[config.mk]
export PLATFORM = asap7
export DESIGN_NAME = ram_initiator
export DESIGN_NICKNAME = d
export VERILOG_FILES = /design/src/rtl/ram_init_pkg.sv /design/src/rtl/ram_addr_ctr.sv /design/src/rtl/ram_initiator.sv
export SDC_FILE = /design/constraint.sdc
export NUM_CORES = 1
export LEC_CHECK = 0
export BUFFER_PORTS_ARGS = -buffer_cell BUFx2_ASAP7_75t_R
export CORE_UTILIZATION = 45
export CORNER = TC
export CTS_CLUSTER_SIZE = 25
export DETAILED_ROUTE_END_ITERATION = 10
export PLACE_DENSITY = 0.74
export RECOVER_POWER = 25
export SYNTH_ARGS = -nofsm -noshare
export SYNTH_HDL_FRONTEND = slang
export SYNTH_SLANG_ARGS = --single-unit
[constraint.sdc]
# times in ps, capacitances in fF
create_clock -name clk -period 250 [get_ports clk]
set_clock_uncertainty 20 [all_clocks]
set_input_delay 25 -clock clk [delete_from_list [all_inputs] [get_ports clk]]
set_output_delay 25 -clock clk [all_outputs]
set_load 1 [all_outputs]
[src/rtl/ram_init_pkg.sv]
// Shared definitions for the RAM request initiator: controller state
// encoding and default address/data widths.
// Build option: RAM_INIT_READBACK_EN adds the write read-back states.
package ram_init_pkg;

  localparam int DEF_AW = 4;
  localparam int DEF_DW = 16;

  typedef enum logic [2:0] {
    S_IDLE,
    S_SETUP,
    S_STROBE,
    S_HOLD,
    S_RESP
`ifdef RAM_INIT_READBACK_EN
    ,
    S_RB_SETUP,
    S_RB_STROBE,
    S_RB_HOLD
`endif
  } state_t;

endpackage

[src/rtl/ram_addr_ctr.sv]
// Burst address/beat tracker: loadable address register that wraps modulo
// 2^AW on increment, plus a down-counting beat counter with a zero flag.
module ram_addr_ctr
  import ram_init_pkg::*;
#(
  parameter int AW = DEF_AW
) (
  input  logic          clk,
  input  logic          rst,
  input  logic          i_load,
  input  logic [AW-1:0] i_addr,
  input  logic [AW-1:0] i_len,
  input  logic          i_step,
  output logic [AW-1:0] o_addr,
  output logic          o_zero
);

  logic [AW-1:0] r_addr;
  logic [AW-1:0] r_cnt;

  // Load on request accept; advance one beat on each non-final response.
  always_ff @(posedge clk) begin
    if (rst) begin
      r_addr <= '0;
      r_cnt  <= '0;
    end else if (i_load) begin
      r_addr <= i_addr;
      r_cnt  <= i_len;
    end else if (i_step) begin
      r_addr <= r_addr + 1'b1;
      r_cnt  <= r_cnt - 1'b1;
    end
  end

  assign o_addr = r_addr;
  assign o_zero = (r_cnt == '0);

endmodule

[src/rtl/ram_initiator.sv]
// Request-side controller for latch-based 16-bit word RAMs. Sequences
// select/address/data around a single-cycle enable strobe per beat and
// returns one response per beat over a valid/ready handshake.
// Build option: RAM_INIT_READBACK_EN re-reads each written word and flags
// mismatches on rsp_err.
module ram_initiator
  import ram_init_pkg::*;
#(
  parameter int AW = DEF_AW,
  parameter int DW = DEF_DW
) (
  input  logic          clk,
  input  logic          rst,
  input  logic          req_valid,
  output logic          req_ready,
  input  logic          req_we,
  input  logic [AW-1:0] req_addr,
  input  logic [AW-1:0] req_len,
  input  logic [DW-1:0] req_wdata,
  output logic          rsp_valid,
  input  logic          rsp_ready,
  output logic          rsp_we,
  output logic [AW-1:0] rsp_addr,
  output logic [DW-1:0] rsp_rdata,
  output logic          rsp_err,
  output logic          rsp_last,
  output logic          ram_r,
  output logic          ram_w,
  output logic [AW-1:0] ram_addr,
  output logic [DW-1:0] ram_d,
  output logic          ram_en,
  input  logic [DW-1:0] ram_o
);

  state_t        r_state;
  state_t        w_state_nxt;
  logic          r_we;
  logic [DW-1:0] r_ram_d;
  logic [DW-1:0] r_rdata;
  logic          r_err;
  logic          r_ram_r;
  logic          r_ram_w;
  logic          r_ram_en;
  logic          w_accept;
  logic          w_step;
  logic          w_cnt_zero;
  logic [AW-1:0] w_addr;
  logic          w_we_nxt;
  logic          w_r_nxt;
  logic          w_w_nxt;
  logic          w_en_nxt;

  assign w_accept = (r_state == S_IDLE) && req_valid;
  assign w_step   = (r_state == S_RESP) && rsp_ready && !w_cnt_zero;

  ram_addr_ctr #(.AW(AW)) u_ctr (
    .clk    (clk),
    .rst    (rst),
    .i_load (w_accept),
    .i_addr (req_addr),
    .i_len  (req_len),
    .i_step (w_step),
    .o_addr (w_addr),
    .o_zero (w_cnt_zero)
  );

  // State register.
  always_ff @(posedge clk) begin
    if (rst) r_state <= S_IDLE;
    else     r_state <= w_state_nxt;
  end

  // Next state, plus RAM strobe/select values decoded from the next state so
  // the RAM pins come straight from flops and never glitch.
  always_comb begin
    w_state_nxt = r_state;
    w_we_nxt    = r_we;
    w_r_nxt     = 1'b0;
    w_w_nxt     = 1'b0;
    w_en_nxt    = 1'b0;
    if (r_state == S_IDLE) w_we_nxt = req_we;
    case (r_state)
      S_IDLE:      if (req_valid) w_state_nxt = S_SETUP;
      S_SETUP:     w_state_nxt = S_STROBE;
      S_STROBE:    w_state_nxt = S_HOLD;
`ifdef RAM_INIT_READBACK_EN
      S_HOLD:      w_state_nxt = r_we ? S_RB_SETUP : S_RESP;
      S_RB_SETUP:  w_state_nxt = S_RB_STROBE;
      S_RB_STROBE: w_state_nxt = S_RB_HOLD;
      S_RB_HOLD:   w_state_nxt = S_RESP;
`else
      S_HOLD:      w_state_nxt = S_RESP;
`endif
      S_RESP:      if (rsp_ready) w_state_nxt = w_cnt_zero ? S_IDLE : S_SETUP;
      default:     w_state_nxt = S_IDLE;
    endcase
    case (w_state_nxt)
      S_SETUP, S_STROBE, S_HOLD: begin
        w_r_nxt = !w_we_nxt;
        w_w_nxt = w_we_nxt;
      end
`ifdef RAM_INIT_READBACK_EN
      S_RB_SETUP, S_RB_STROBE, S_RB_HOLD: w_r_nxt = 1'b1;
`endif
      default: ;
    endcase
`ifdef RAM_INIT_READBACK_EN
    w_en_nxt = (w_state_nxt == S_STROBE) || (w_state_nxt == S_RB_STROBE);
`else
    w_en_nxt = (w_state_nxt == S_STROBE);
`endif
  end

  // RAM select and strobe flops; all drop together on reset.
  always_ff @(posedge clk) begin
    if (rst) begin
      r_ram_r  <= 1'b0;
      r_ram_w  <= 1'b0;
      r_ram_en <= 1'b0;
    end else begin
      r_ram_r  <= w_r_nxt;
      r_ram_w  <= w_w_nxt;
      r_ram_en <= w_en_nxt;
    end
  end

  // Latch request type and fill data; ram_d keeps its value across reads.
  always_ff @(posedge clk) begin
    if (rst) begin
      r_we    <= 1'b0;
      r_ram_d <= '0;
    end else if (w_accept) begin
      r_we <= req_we;
      if (req_we) r_ram_d <= req_wdata;
    end
  end

  // Capture response data on the edge that closes each strobe.
  always_ff @(posedge clk) begin
    if (rst) begin
      r_rdata <= '0;
      r_err   <= 1'b0;
    end else begin
      if (r_state == S_STROBE) begin
        r_rdata <= r_we ? '0 : ram_o;
        r_err   <= 1'b0;
      end
`ifdef RAM_INIT_READBACK_EN
      if (r_state == S_RB_STROBE) begin
        r_rdata <= ram_o;
        r_err   <= (ram_o != r_ram_d);
      end
`endif
    end
  end

  assign req_ready = (r_state == S_IDLE);
  assign rsp_valid = (r_state == S_RESP);
  assign rsp_last  = (r_state == S_RESP) && w_cnt_zero;
  assign rsp_we    = r_we;
  assign rsp_addr  = w_addr;
  assign rsp_rdata = r_rdata;
  assign rsp_err   = r_err;
  assign ram_r     = r_ram_r;
  assign ram_w     = r_ram_w;
  assign ram_en    = r_ram_en;
  assign ram_addr  = w_addr;
  assign ram_d     = r_ram_d;

endmodule

Yosys cells after proc, flatten, opt, wreduce, memory -nomap -nowiden

Cells that the tools add are included.

Register bits: 47
Bits in latches: 0
RAM bits: 0
Memory bits (read-only): 0
Output and inout bits: 48
Memories: 0

$add $sub $neg: 2
Multiply operators: 0
Div/mod/pow operators: 0
$lt $le $gt $ge: 0
Equal/unequal tests: 7
Shift operators: 0
Muxes and demuxes: 10
Bitwise logic cells: 1
Reduce and logical (&&, ||, !) cells: 12

Operator list:

| cell                                             | count |
|---|---|
| 2-to-1 mux 16 bit                                | 1 |
| 2-to-1 mux 4 bit                                 | 4 |
| case mux 3 bit (5 select lines)                  | 1 |
| == test 3 x 2 -> 1 bit, second input constant    | 4 |
| == test 3 x 1 -> 1 bit, second input constant    | 2 |
| 2-to-1 mux 3 bit                                 | 2 |
| adder 4 x 1 -> 4 bit, second input constant      | 1 |
| logical AND 1 bit                                | 4 |
| zero test 4 bit                                  | 1 |
| subtractor 4 x 1 -> 4 bit, second input constant | 1 |
| == test 3 bit, second input constant             | 1 |
| zero test 3 bit                                  | 1 |
| OR reduction 3 bit                               | 1 |
| zero test 1 bit                                  | 2 |
| 2-to-1 mux 1 bit                                 | 2 |
| AND reduction 2 bit                              | 1 |
| nonzero test 2 bit                               | 1 |
| OR reduction 2 bit                               | 1 |
| inverter 1 bit                                   | 1 |

Logic depth before layout (Yosys ltp)

Gate-level depths: netlist of the first run.

Word-level depth: 8
Gate-level depth with buffers: 7
Gate-level depth less buffers: 5

By module

A second synthesis of the first run with hierarchy kept.

Cell total of the unflattened synthesis: 234
Area total of the unflattened synthesis: 30.691 µm²

Modules (own cells, without submodules):

| module        | instances | cells each | area each (µm²) |
|---|---|---|---|
| ram_initiator | 1         | 178        | 23.488 |
| ram_addr_ctr  | 1         | 56         | 7.203 |

Worst setup path before layout of the first run

OpenSTA, ideal clock, no wires.

Kind: register to register
Start point: register r_state[1]
End point: register r_rdata[10], in the netlist rsp_rdata[10]
Setup time: 18.7 ps
Data arrival time: 225.9 ps
Setup slack: -14.5 ps
Cell stages (with the launch flop): 6
Buffers on the path: 1
Period minus slack after synthesis: 264.5 ps
Path through: DFFHQNx1 INVx1 AND2x2 AND4x1 BUFx2 AO22x2

Word-level cells in the longest chain between the ends: 1

Ends and longest elaborated chain:

| element                  | line                 | text |
|---|---|---|
| start: declaration       | ram_initiator.sv:35  | `state_t r_state;` |
| start signal: assignment | ram_initiator.sv:70  | `else r_state <= w_state_nxt;` |
| == test 3 x 2 -> 1 bit   | ram_initiator.sv:144 | `if (r_state == S_STROBE) begin` |
| end signal: assignment   | ram_initiator.sv:145 | `r_rdata <= r_we ? '0 : ram_o;` |
| end: declaration         | ram_initiator.sv:39  | `logic [DW-1:0] r_rdata;` |

Every way passes these cells.
A chain may end at the register's enable or synchronous reset.

Worst setup path after layout of the first run

Start point: register r_state[0]
End point: output req_ready

Word-level cells in the longest chain between the ends: 1

Ends and longest elaborated chain:

| element          | line                 | text |
|---|---|---|
| zero test 3 bit  | ram_initiator.sv:157 | `assign req_ready = (r_state == S_IDLE);` |
| end: declaration | ram_initiator.sv:15  | `output logic req_ready,` |

Every way passes these cells.

==> key figures, run 1 <==
Outcome
  • Status: complete, but fails checks
  • Failing checks: setup timing

Routing
  • Uppermost layer routed: M5
  • Vias: 2875
  • First-pass iteration count of the detailed router: 4
  • Final WL: 774 µm
  • WL M3: 369 µm
  • WL M4: 93 µm
  • Detailed Route Iter0 Violations: 50
  • Average routed wire per standard cell: 1.58 µm
  • DR vias/cell: 5.86
  • M2 wire length: 269 µm
  • Drt drc: 0
  • Routed Antenna Nets: 0

Clocking
  • Worst-path clk slew: 43 ps
  • Worst-case clock buffer depth: 2
  • Sink Count: 47
  • CTS H-tree depth: 2
  • Worst-skew pair later-pin latency: 57 ps
  • Cts bufs inserted: 5
  • CTS tree: done
  • CTS root buf: BUFx2

Synthesis
  • Syn. warnings: 1
  • Sequential-to-total area share from yosys stat: 0.448
  • Synthesized-area fraction occupied by adder cells: 0
  • Syn Area/Cell: 0.131 µm²
  • Post-synth top cells: DFFHQNx1 (47), INVx1 (46), AO21x1 (21)
  • Mapped cell area: 30.6 µm²
  • Compound-Gate Fraction of Synth Area: 0.276
  • Top-area cell type share of the netlist area: 0.448
  • Post-synth top area cell: DFFHQNx1
  • Top-count cell post-synth: DFFHQNx1
  • Simple-Gate Fraction of Synth Area: 0.136
  • Cells after Synth: 233
  • Main synth FF type: DFFHQNx1
  • Fraction of registers with async set/reset: 0
  • Seq cells post-synth: 47
  • XOR/XNOR Fraction of Synth Area: 0.00525
  • Yosys cell types: 29
  • Largest family of logic cells by synthesized area: compound AO/OA/AOI/OAI gates
  • Top cells by area, synth: DFFHQNx1 (45%), OA211x2 (6.9%), INVx1 (6.6%)
  • Synth Net Count: 278

Cells and area
  • Share of layout cells above drive strength 1: 0.652
  • Area of the multi-input gates: 13.1 µm²
  • Non-Filler Instances: 491
  • Area Growth Syn to Fin: 56.4%
  • Number of diodes: 0
  • Fillers: 345
  • Core Util, Final: 0.719
  • Count of nets after finishing: 475
  • FF/Latch Area: 13.7 µm²

Die
  • Die ar.: 105 µm²
  • Core area: 66.5 µm²
  • I/O pin count: 93
  • Die width: 10.2 µm
  • Row cnt: 30
  • Initial Utilization: 0.460
  • DIE HEIGHT: 10.2 µm

Global route
  • Vias in the first global route: 2837
  • GRT Overall Usage: 0.0930
  • First-pass GRT wire length: 1250 µm
  • Overflow after GRT: 0
  • Largest net degree at the start of global routing: 27

Pwr
  • Power per cell area: 12200 nW/µm²
  • Maximum VDD drop: 0.00349 V
  • Lkg Pwr: 45.6 nW

STA
  • Slew margin rel.: 0.762
  • Slew Limit Fails: 0
  • Final worst slack: -8.13 ps
  • Highest clock rate: 3870 MHz
  • Final hold violations: 0
  • Worst-Margin Slew: 76.1 ps
  • Final setup viols: 11
  • RSZ-0062 raised after global routing: yes
  • Crit path time final: 258 ps
  • Final Cycle Share: 1.03

Place
  • IO Port Bufs: 91
  • Detailed Place HPWL: 464 µm
  • Final RePlAce weighted congestion: 0.530
  • Cell Count Post-Placement: 377

Setup path
  • Critical path type: reg -> out
  • Crit path capture type: primary output
  • Worst Path Max Fanout: 4
  • Crit start category: flip-flop
  • WP data arrival: 213 ps
  • Req. time, crit path: 205 ps

Min path
  • Hold Path Class: in -> reg

Run
  • Max cap viols: 0
-- timing repair --
item | in CTS | in global routing
cloned | 0 | 1
gates resized for setup | 13 | 2
setup endpoints to repair | 44 | 29
endpoints found under the hold margin | 41 | 1
hold buffers | 98 | 1
setup buffers | 5 | 1
pin swaps | 3 | 1
-- per-stage QoR --
stage          instance area [µm²]  setup TNS [ps]  power (W)  hold slack [ps]  setup WS [ps]
2_1_floorplan                 30.6               0   0.000377             11.6           1.50
3_3_place_gp                  38.5           -97.5   0.000419             28.6          -11.7
3_5_place_dp                  38.5            -195   0.000420             28.4          -14.6
4_1_cts                       47.5           -23.7   0.000583            0.248          -7.81
5_1_grt                       47.8            -166   0.000602            0.536          -15.4
6_report                      47.8           -28.5   0.000585             2.41          -8.13
-- metal layers --
layer	track usage	vias up
M1	-	1163
M2	0.188	1485
M3	0.196	174
M4	0.0381	53
M5	0.0288	0
M6	0	0
M7	0	-
-- worst max-delay path, stage by stage, from the launching register on --
cell and delay (ps):
DFFHQNx1 74, BUFx3 34, NAND3x2 15, INVx2 13, BUFx3 20
-- kinds of logic (layout without fill, tap and decap cells) --
kind of cell              after synthesis  in the layout
AOI/OAI and AO/OA                      75             75
xor gates and xnor gates                1              1
buffers and inverters                  69            266
DFF                                    47             47
other                                   1              1
and+or+nand+nor                        40             41
-- area by class of cell --
class / count / area share
Tap cell: 60 / 0.0366
Clock buffer: 6 / 0.0168
Clock inverter: 2 / 0.00305
Multi-Input combinational cell: 117 / 0.273
Sequential cell: 47 / 0.287
Tie cell: 1 / 0.000915
Inverter: 47 / 0.0442
Timing Repair Buffer: 211 / 0.338
-- state kept, by name, summed over array words and instances, names as in the netlist --
name          count
ram_w             1
rsp_we            1
u_ctr.o_addr      4
ram_r             1
r_state           3
ram_en            1
ram_d            16
rsp_rdata        16
u_ctr.r_cnt       4
-- path summary, 6_finish.rpt --
path	start	endpoint	slack, ps	cells after the start
hold / removal	req_addr[3]	u_ctr.o_addr[3]$_SDFFE_PP0P_	2	4
hold reg to reg	rsp_rdata[7]$_SDFFE_PP0P_	rsp_rdata[7]$_SDFFE_PP0P_	44	2
setup / recovery	r_state[0]$_SDFF_PP0_	req_ready	-8	4
setup reg to reg	r_state[0]$_SDFF_PP0_	u_ctr.o_addr[0]$_SDFFE_PP0P_	-7	6
-- power by group --
part	leakage, nW	switching (W)	internal, W
Combinational	33.8	0.0000789	0.000106
Sequential	10.5	0.0000103	0.000252
Clock	1.21	0.0000743	0.0000634
-- cell usage in the layout (no fill, tap or decap) --
cell	Yosys	routed
AND2x2	3	3
AND3x1	4	4
AND4x1	4	3
AND4x2	0	1
AO21x1	21	21
AO22x2	10	16
AO32x1	6	6
AOI211x1	1	1
AOI21x1	3	3
BUFx2	15	193
BUFx24	0	1
BUFx3	2	15
BUFx6f	5	8
DFFHQNx1	47	46
DFFHQNx2	0	1
INVx1	46	45
INVx2	1	1
INVx3	0	2
INVx4	0	1
NAND2x1	1	2
NAND2x2	4	4
NAND3x1	1	1
NAND3x2	1	1
NOR2x1	13	11
NOR2x2	0	2
NOR3x1	1	1
OA211x2	18	18
OA21x2	9	9
OAI21x1	1	1
OR2x2	4	4
OR3x1	3	3
OR4x1	1	1
TIELOx1	1	1
XNOR2x2	1	1
Power figures use the tool's default switching activity.
==> inputs of run 2 (changes only) <==
CORE_UTILIZATION = 50   (was 45)
PLACE_DENSITY = 0.78   (was 0.74)
REMOVE_ABC_BUFFERS = 1   (was default)
clock period = 270 ps   (was 250 ps; I/O delays follow)
==> run 2 against run 1 <==
Against the previous run: the run still ends with setup timing unresolved; critical path type is now reg -> reg; non-clock buffer count down 7; flip-flop and latch count unchanged; combinational power down 13%; hold slack better by 2.2 ps; critical path depth up 2; worst setup slack better by 8.1 ps; global-route usage up 0.39 points; count of clock-buffer cells in the layout up 1.
==> key figures, run 2 (synthesized netlist as in run 1, its figures left out) <==
Routing
  • Vias: 2876 (was 2875)
  • DR vias/cell: 6.00 (was 5.86)
  • Average routed wire per standard cell: 1.58 µm (about the same)
  • Final WL: 755 µm (was 774 µm)
  • First-pass iteration count of the detailed router: 2 (was 4)
  • Drt drc: 0 (unchanged)
  • Routed Antenna Nets: 0 (unchanged)
  • Detailed Route Iter0 Violations: 48 (was 50)

Cells and area
  • Share of layout cells above drive strength 1: 0.629 (was 0.652)
  • Area Growth Syn to Fin: 51.6% (was 56.4%)
  • Count of nets after finishing: 467 (was 475)
  • Core Util, Final: 0.789 (was 0.719)
  • Number of diodes: 0 (unchanged)
  • Most common cell after layout, fill and taps aside: BUFx2 (unchanged)
  • Fillers: 289 (was 345)
  • Design Area, Final: 46.4 µm² (was 47.8 µm²)
  • Most frequent cells in the layout: BUFx2 (196), INVx1 (46), DFFHQNx1 (46), AO21x1 (21), OA211x2 (18) (was BUFx2 (193), DFFHQNx1 (46), INVx1 (45), AO21x1 (21), OA211x2 (18))
  • Non-Filler Instances: 479 (was 491)

STA
  • Final worst slack: -0.0346 ps (was -8.13 ps)
  • Slew margin rel.: 0.768 (was 0.762)
  • Worst-Margin Slew: 74.3 ps (was 76.1 ps)
  • RSZ-0062 raised after global routing: yes (unchanged)
  • Setup TNS: -0.0346 ps (was -28.5 ps)
  • Final hold violations: 0 (unchanged)
  • Highest clock rate: 3700 MHz
  • Slew Limit Fails: 0 (unchanged)
  • Final Cycle Share: 1.00
  • Final setup viols: 1 (was 11)
  • Crit path time final: 270 ps

Clocking
  • Sink Count: 47 (unchanged)
  • CTS H-tree depth: 2 (unchanged)
  • Worst-path clk slew: 42 ps (was 43 ps)
  • Worst-skew pair later-pin latency: 57 ps (about the same)
  • Cts bufs inserted: 5 (unchanged)
  • CTS root buf: BUFx2 (unchanged)
  • CTS tree: done (unchanged)
  • Worst-case clock buffer depth: 2 (unchanged)

Pwr
  • Power per cell area: 11100 nW/µm² (was 12200 nW/µm²)
  • Lkg Pwr: 42.8 nW (was 45.6 nW)
  • Maximum VDD drop: 0.00336 V (was 0.00349 V)
  • Final total power: 0.000512 W (was 0.000585 W)

Die
  • I/O pin count: 93 (unchanged)
  • DIE HEIGHT: 9.82 µm (was 10.2 µm)
  • Die ar.: 96.4 µm² (was 105 µm²)
  • Core area: 58.8 µm² (was 66.5 µm²)
  • Die width: 9.82 µm (was 10.2 µm)
  • Row cnt: 28 (was 30)
  • Initial Utilization: 0.520 (was 0.460)

Global route
  • First-pass GRT wire length: 1230 µm (was 1250 µm)
  • Vias in the first global route: 2711 (was 2837)
  • GRT Overall Usage: 0.0970 (was 0.0930)
  • Largest net degree at the start of global routing: 27 (unchanged)
  • Overflow after GRT: 0 (unchanged)

Place
  • Post-DP Area: 37.9 µm² (was 38.5 µm²)
  • Final RePlAce weighted congestion: 0.521 (was 0.530)
  • Detailed Place HPWL: 459 µm (was 464 µm)
  • Cell Count Post-Placement: 369 (was 377)
  • IO Port Bufs: 91 (unchanged)

Outcome
  • Status: complete, but fails checks (unchanged)
  • Failing checks: setup timing (unchanged)

Setup path
  • Reg2reg end: rsp_rdata[5]$_SDFFE_PP0P_ (was u_ctr.o_addr[0]$_SDFFE_PP0P_)
  • Cell family with most CP delay: buffers and inverters (was flip-flops)
  • Critical Path End: rsp_rdata[5]$_SDFFE_PP0P_ (was req_ready)
  • Reg2Reg Setup Slack: -0.03 ps (was -7 ps)
  • Worst Path Max Fanout: 8 (was 4)
  • Slowest cell delay on critical path: 66 ps (was 74 ps)
  • Critical path type: reg -> reg (was reg -> out)
  • Crit path capture type: flip-flop (was primary output)
  • Worst r2r src: r_state[0]$_SDFF_PP0_ (unchanged)
  • WP data arrival: 294 ps (was 213 ps)
  • Crit path launch: r_state[0]$_SDFF_PP0_ (unchanged)
  • Slowest-stage cell, CP: DFFHQNx1 (unchanged)
  • Most common cell on crit path: BUFx2 (was BUFx3)
  • Req. time, crit path: 294 ps (was 205 ps)
  • WP depth: 6 (was 4)
  • Worst path bufs/invs: 3 (unchanged)
  • Register-to-Register Path Depth: 6 (unchanged)
  • Worst-path cell chain: BUFx2, BUFx2, AND2x2, AND4x1, BUFx2, AO22x1 (was BUFx3, NAND3x2, INVx2, BUFx3)
  • Crit start category: flip-flop (unchanged)

Run
  • Max cap viols: 0 (unchanged)

Min path
  • Hold Path Class: in -> reg (unchanged)
run 2: changes by cell type in the layout (fill, tap and decap cells not counted), sizes merged:
cell / delta
BUF: -6
INV: -1
NAND2: -1
run 2: worst min path at each step:
stage | cells past startpoint | from | slack, ps | endpoint
final | 4 | req_len[2] | 5 | u_ctr.r_cnt[2]$_SDFFE_PP0P_
after global placement | 2 | ram_o[11] | 31 | rsp_rdata[11]$_SDFFE_PP0P_
after floorplan | 1 | rst | 2 | r_state[2]$_SDFF_PP0_
after global routing | 4 | req_len[2] | 2 | u_ctr.r_cnt[2]$_SDFFE_PP0P_
after CTS | 4 | req_addr[3] | 3 | u_ctr.o_addr[3]$_SDFFE_PP0P_
after detailed placement | 2 | ram_o[15] | 30 | rsp_rdata[15]$_SDFFE_PP0P_
run 2: per-stage QoR:
stage	setup slack, ps	hold slack [ps]
2_1_floorplan	-62.9	1.71
3_3_place_gp	2.43	30.6
3_5_place_dp	0.297	30.4
4_1_cts	0.00255	2.63
5_1_grt	-6.24	2.05
6_report	-0.0346	4.56
run 2: layout make-up:
cell class                 count  area, µm²  share of cell area
sequential                    47       13.7               0.296
tap                           56       1.63              0.0352
timing repair buffer         204       15.3               0.329
inverter                      47       2.07              0.0447
clock buffer                   7      0.685              0.0148
tie                            1     0.0437            0.000943
multi-input combinational    116       12.9               0.278
clock inverter                 1     0.0729             0.00157
run 2: worst register-to-register path, delay by kind of cell, from the launching register on:
family	cells	stage delay [ps]
AOI/OAI and AO/OA	1	26
buffers and inverters	3	87
DFF	1	66
and+or+nand+nor	2	59
run 2: what timing repair did:
item                                   in CTS  in global routing
gates cloned                                0                  1
endpoints found under the hold margin      41                  1
hold buffers                               97                  1
setup endpoints to repair                  13                 18
resized for setup                           4                  2
pin swaps                                   0                  2
setup buffers                               0                  3
run 2: metal layers:
layer | global-route usage | vias to the layer above | share of wire | routed length, µm
M1 | - | 1146 | - | -
M2 | 0.218 | 1472 | 0.37 | 280
M3 | 0.180 | 207 | 0.46 | 351
M4 | 0.0395 | 51 | 0.11 | 83
M5 | 0.0373 | 0 | 0.053 | 40
M6 | 0 | 0 | 0 | 0
M7 | 0 | - | 0 | 0
run 2: power by group:
| group | internal [W] | switching, W |
|---|---|---|
| sequential | 0.000233 | 0.00000950 |
| clock | 0.0000427 | 0.0000660 |
| combinational | 0.0000905 | 0.0000704 |
| total | 0.000366 | 0.000146 |
==> inputs of run 3 (changes only) <==
PLACE_DENSITY = 0.88   (was 0.78)
==> run 3 against run 2 <==
Against the previous run: the run now ends clean; non-clock buffer count fell by 4; count of clock-buffer cells in the layout did not move; first-iteration DRC count rose by 10%; flip-flop and latch count did not move; clock power barely moved; design area fell by 0.60%; worst setup slack improved by 4.9 ps; die area did not move; global-route usage rose by 1.2 points; total power rose by 0.42%; critical path type is now reg -> out; highest routed layer unchanged.
==> key figures, run 3 (synthesized netlist as in run 1, its figures left out) <==
Outcome
  • Status: completed (was complete, but fails checks)

Cells and area
  • Most common cell after layout, fill and taps aside: BUFx2 (unchanged)
  • Number of diodes: 0 (unchanged)
  • Area Growth Syn to Fin: 50.7% (was 51.6%)
  • Most frequent cells in the layout: BUFx2 (189), DFFHQNx1 (47), INVx1 (46), AO21x1 (21), OA211x2 (18) (was BUFx2 (196), INVx1 (46), DFFHQNx1 (46), AO21x1 (21), OA211x2 (18))
  • Count of nets after finishing: 463 (was 467)
  • Design Area, Final: 46.1 µm² (was 46.4 µm²)
  • Share of layout cells above drive strength 1: 0.621 (was 0.629)

Pwr
  • Final total power: 0.000514 W (was 0.000512 W)
  • Power per cell area: 11200 nW/µm² (was 11100 nW/µm²)
  • Lkg Pwr: 42.6 nW (was 42.8 nW)
  • Maximum VDD drop: 0.00328 V (was 0.00336 V)

Place
  • Post-DP Area: 38.1 µm² (was 37.9 µm²)
  • Final RePlAce weighted congestion: 0.530 (was 0.521)
  • IO Port Bufs: 91 (unchanged)
  • Detailed Place HPWL: 489 µm (was 459 µm)

Clocking
  • CTS tree: done (unchanged)
  • Worst-skew pair later-pin latency: 55 ps (was 57 ps)
  • Worst-path clk slew: 41 ps (was 42 ps)
  • Worst-case clock buffer depth: 2 (unchanged)
  • Cts bufs inserted: 5 (unchanged)
  • CTS root buf: BUFx2 (unchanged)
  • CTS H-tree depth: 2 (unchanged)
  • Sink Count: 47 (unchanged)

STA
  • Final Cycle Share: 0.982 (was 1.00)
  • Worst-Margin Slew: 101 ps (was 74.3 ps)
  • Slew Limit Fails: 0 (unchanged)
  • Slew margin rel.: 0.686 (was 0.768)
  • Crit path time final: 265 ps (was 270 ps)
  • Final hold violations: 0 (unchanged)
  • Final setup viols: 0 (was 1)
  • RSZ-0062 raised after global routing: yes (unchanged)
  • Highest clock rate: 3770 MHz (was 3700 MHz)

Setup path
  • Req. time, crit path: 223 ps (was 294 ps)
  • Worst-path cell chain: BUFx3, NAND2x2, NOR2x1, AND2x2, BUFx2 (was BUFx2, BUFx2, AND2x2, AND4x1, BUFx2, AO22x1)
  • Crit path capture type: primary output (was flip-flop)
  • WP data arrival: 218 ps (was 294 ps)
  • Crit start category: flip-flop (unchanged)
  • Critical path type: reg -> out (was reg -> reg)
  • Slowest cell delay on critical path: 61 ps (was 66 ps)
  • Worst Path Max Fanout: 4 (was 8)
  • Slowest-stage cell, CP: DFFHQNx1 (unchanged)

Global route
  • Largest net degree at the start of global routing: 27 (unchanged)
  • GRT Overall Usage: 0.109 (was 0.0970)
  • Vias in the first global route: 2852 (was 2711)
  • Overflow after GRT: 0 (unchanged)
  • First-pass GRT wire length: 1350 µm (was 1230 µm)

Routing
  • First-pass iteration count of the detailed router: 2 (unchanged)
  • Detailed Route Iter0 Violations: 53 (was 48)
  • Average routed wire per standard cell: 1.75 µm (was 1.58 µm)
  • Drt drc: 0 (unchanged)
  • Final WL: 831 µm (was 755 µm)
  • DR vias/cell: 6.13 (was 6.00)
  • Vias: 2914 (was 2876)
  • Routed Antenna Nets: 0 (unchanged)

Die
  • I/O pin count: 93 (unchanged)
  • Initial Utilization: 0.520 (unchanged)
  • DIE HEIGHT: 9.82 µm (unchanged)
  • Core area: 58.8 µm² (unchanged)
  • Row cnt: 28 (unchanged)
  • Die width: 9.82 µm (unchanged)
  • Die ar.: 96.4 µm² (unchanged)

Run
  • Max cap viols: 0 (unchanged)

Min path
  • Hold Path Class: in -> reg (unchanged)
[run 3: layer usage]
metal  global-route usage  routed length, µm
M7                      0                  0
M2                  0.205                273
M6                      0                  0
M5                 0.0377                 39
M4                 0.0350                 77
M3                  0.245                441
[run 3: what timing repair did]
item                                   CTS  global route
hold buffers                            94             0
endpoints found under the hold margin   41             0
cloned                                   0             0
resized for setup                        1             1
pin swaps                                0             1
setup buffers                            0             3
setup endpoints to repair                1             5
[run 3: area by class of cell]
cell class | instances | area, µm²
timing repair buffer | 200 | 15.1
sequential | 47 | 13.7
inverter | 47 | 2.07
multi-input combinational | 116 | 12.8
tap | 56 | 1.63
clock buffer | 7 | 0.685
fill | 277 | 12.7
tie | 1 | 0.0437
clock inverter | 1 | 0.0729
[run 3: final timing paths]
path	start	end	slack (ps)	cells past startpoint
setup / recovery	r_state[1]$_SDFF_PP0_	rsp_last	5	5
hold / removal	req_valid	u_ctr.o_addr[2]$_SDFFE_PP0P_	2	4
setup reg to reg	r_state[1]$_SDFF_PP0_	u_ctr.o_addr[3]$_SDFFE_PP0P_	7	6
hold reg to reg	rsp_rdata[7]$_SDFFE_PP0P_	rsp_rdata[7]$_SDFFE_PP0P_	45	2
[run 3: power breakdown]
| part | switching [W] | internal, W |
|---|---|---|
| clock | 0.0000654 | 0.0000427 |
| combinational | 0.0000719 | 0.0000917 |
| sequential | 0.00000959 | 0.000233 |
[run 3: critical path, delay by kind of cell, from the launching register on]
family | cells | cell delay [ps]
flops | 1 | 61
simple gates | 3 | 54
buf+inv | 2 | 48
[run 3: through the flow]
step                setup TNS, ps  worst slack (ps)  std cells   util  hold WS [ps]
floorplan                   -1224             -62.9        211      -          1.71
CTS                             0              4.68        472  0.778         0.113
global placement                0              9.32        370  0.649          30.6
global route                -4.62             -3.94        475  0.784         0.832
finish                          0              4.82        475  0.784          2.48
detailed placement              0              4.80        370  0.649          30.8
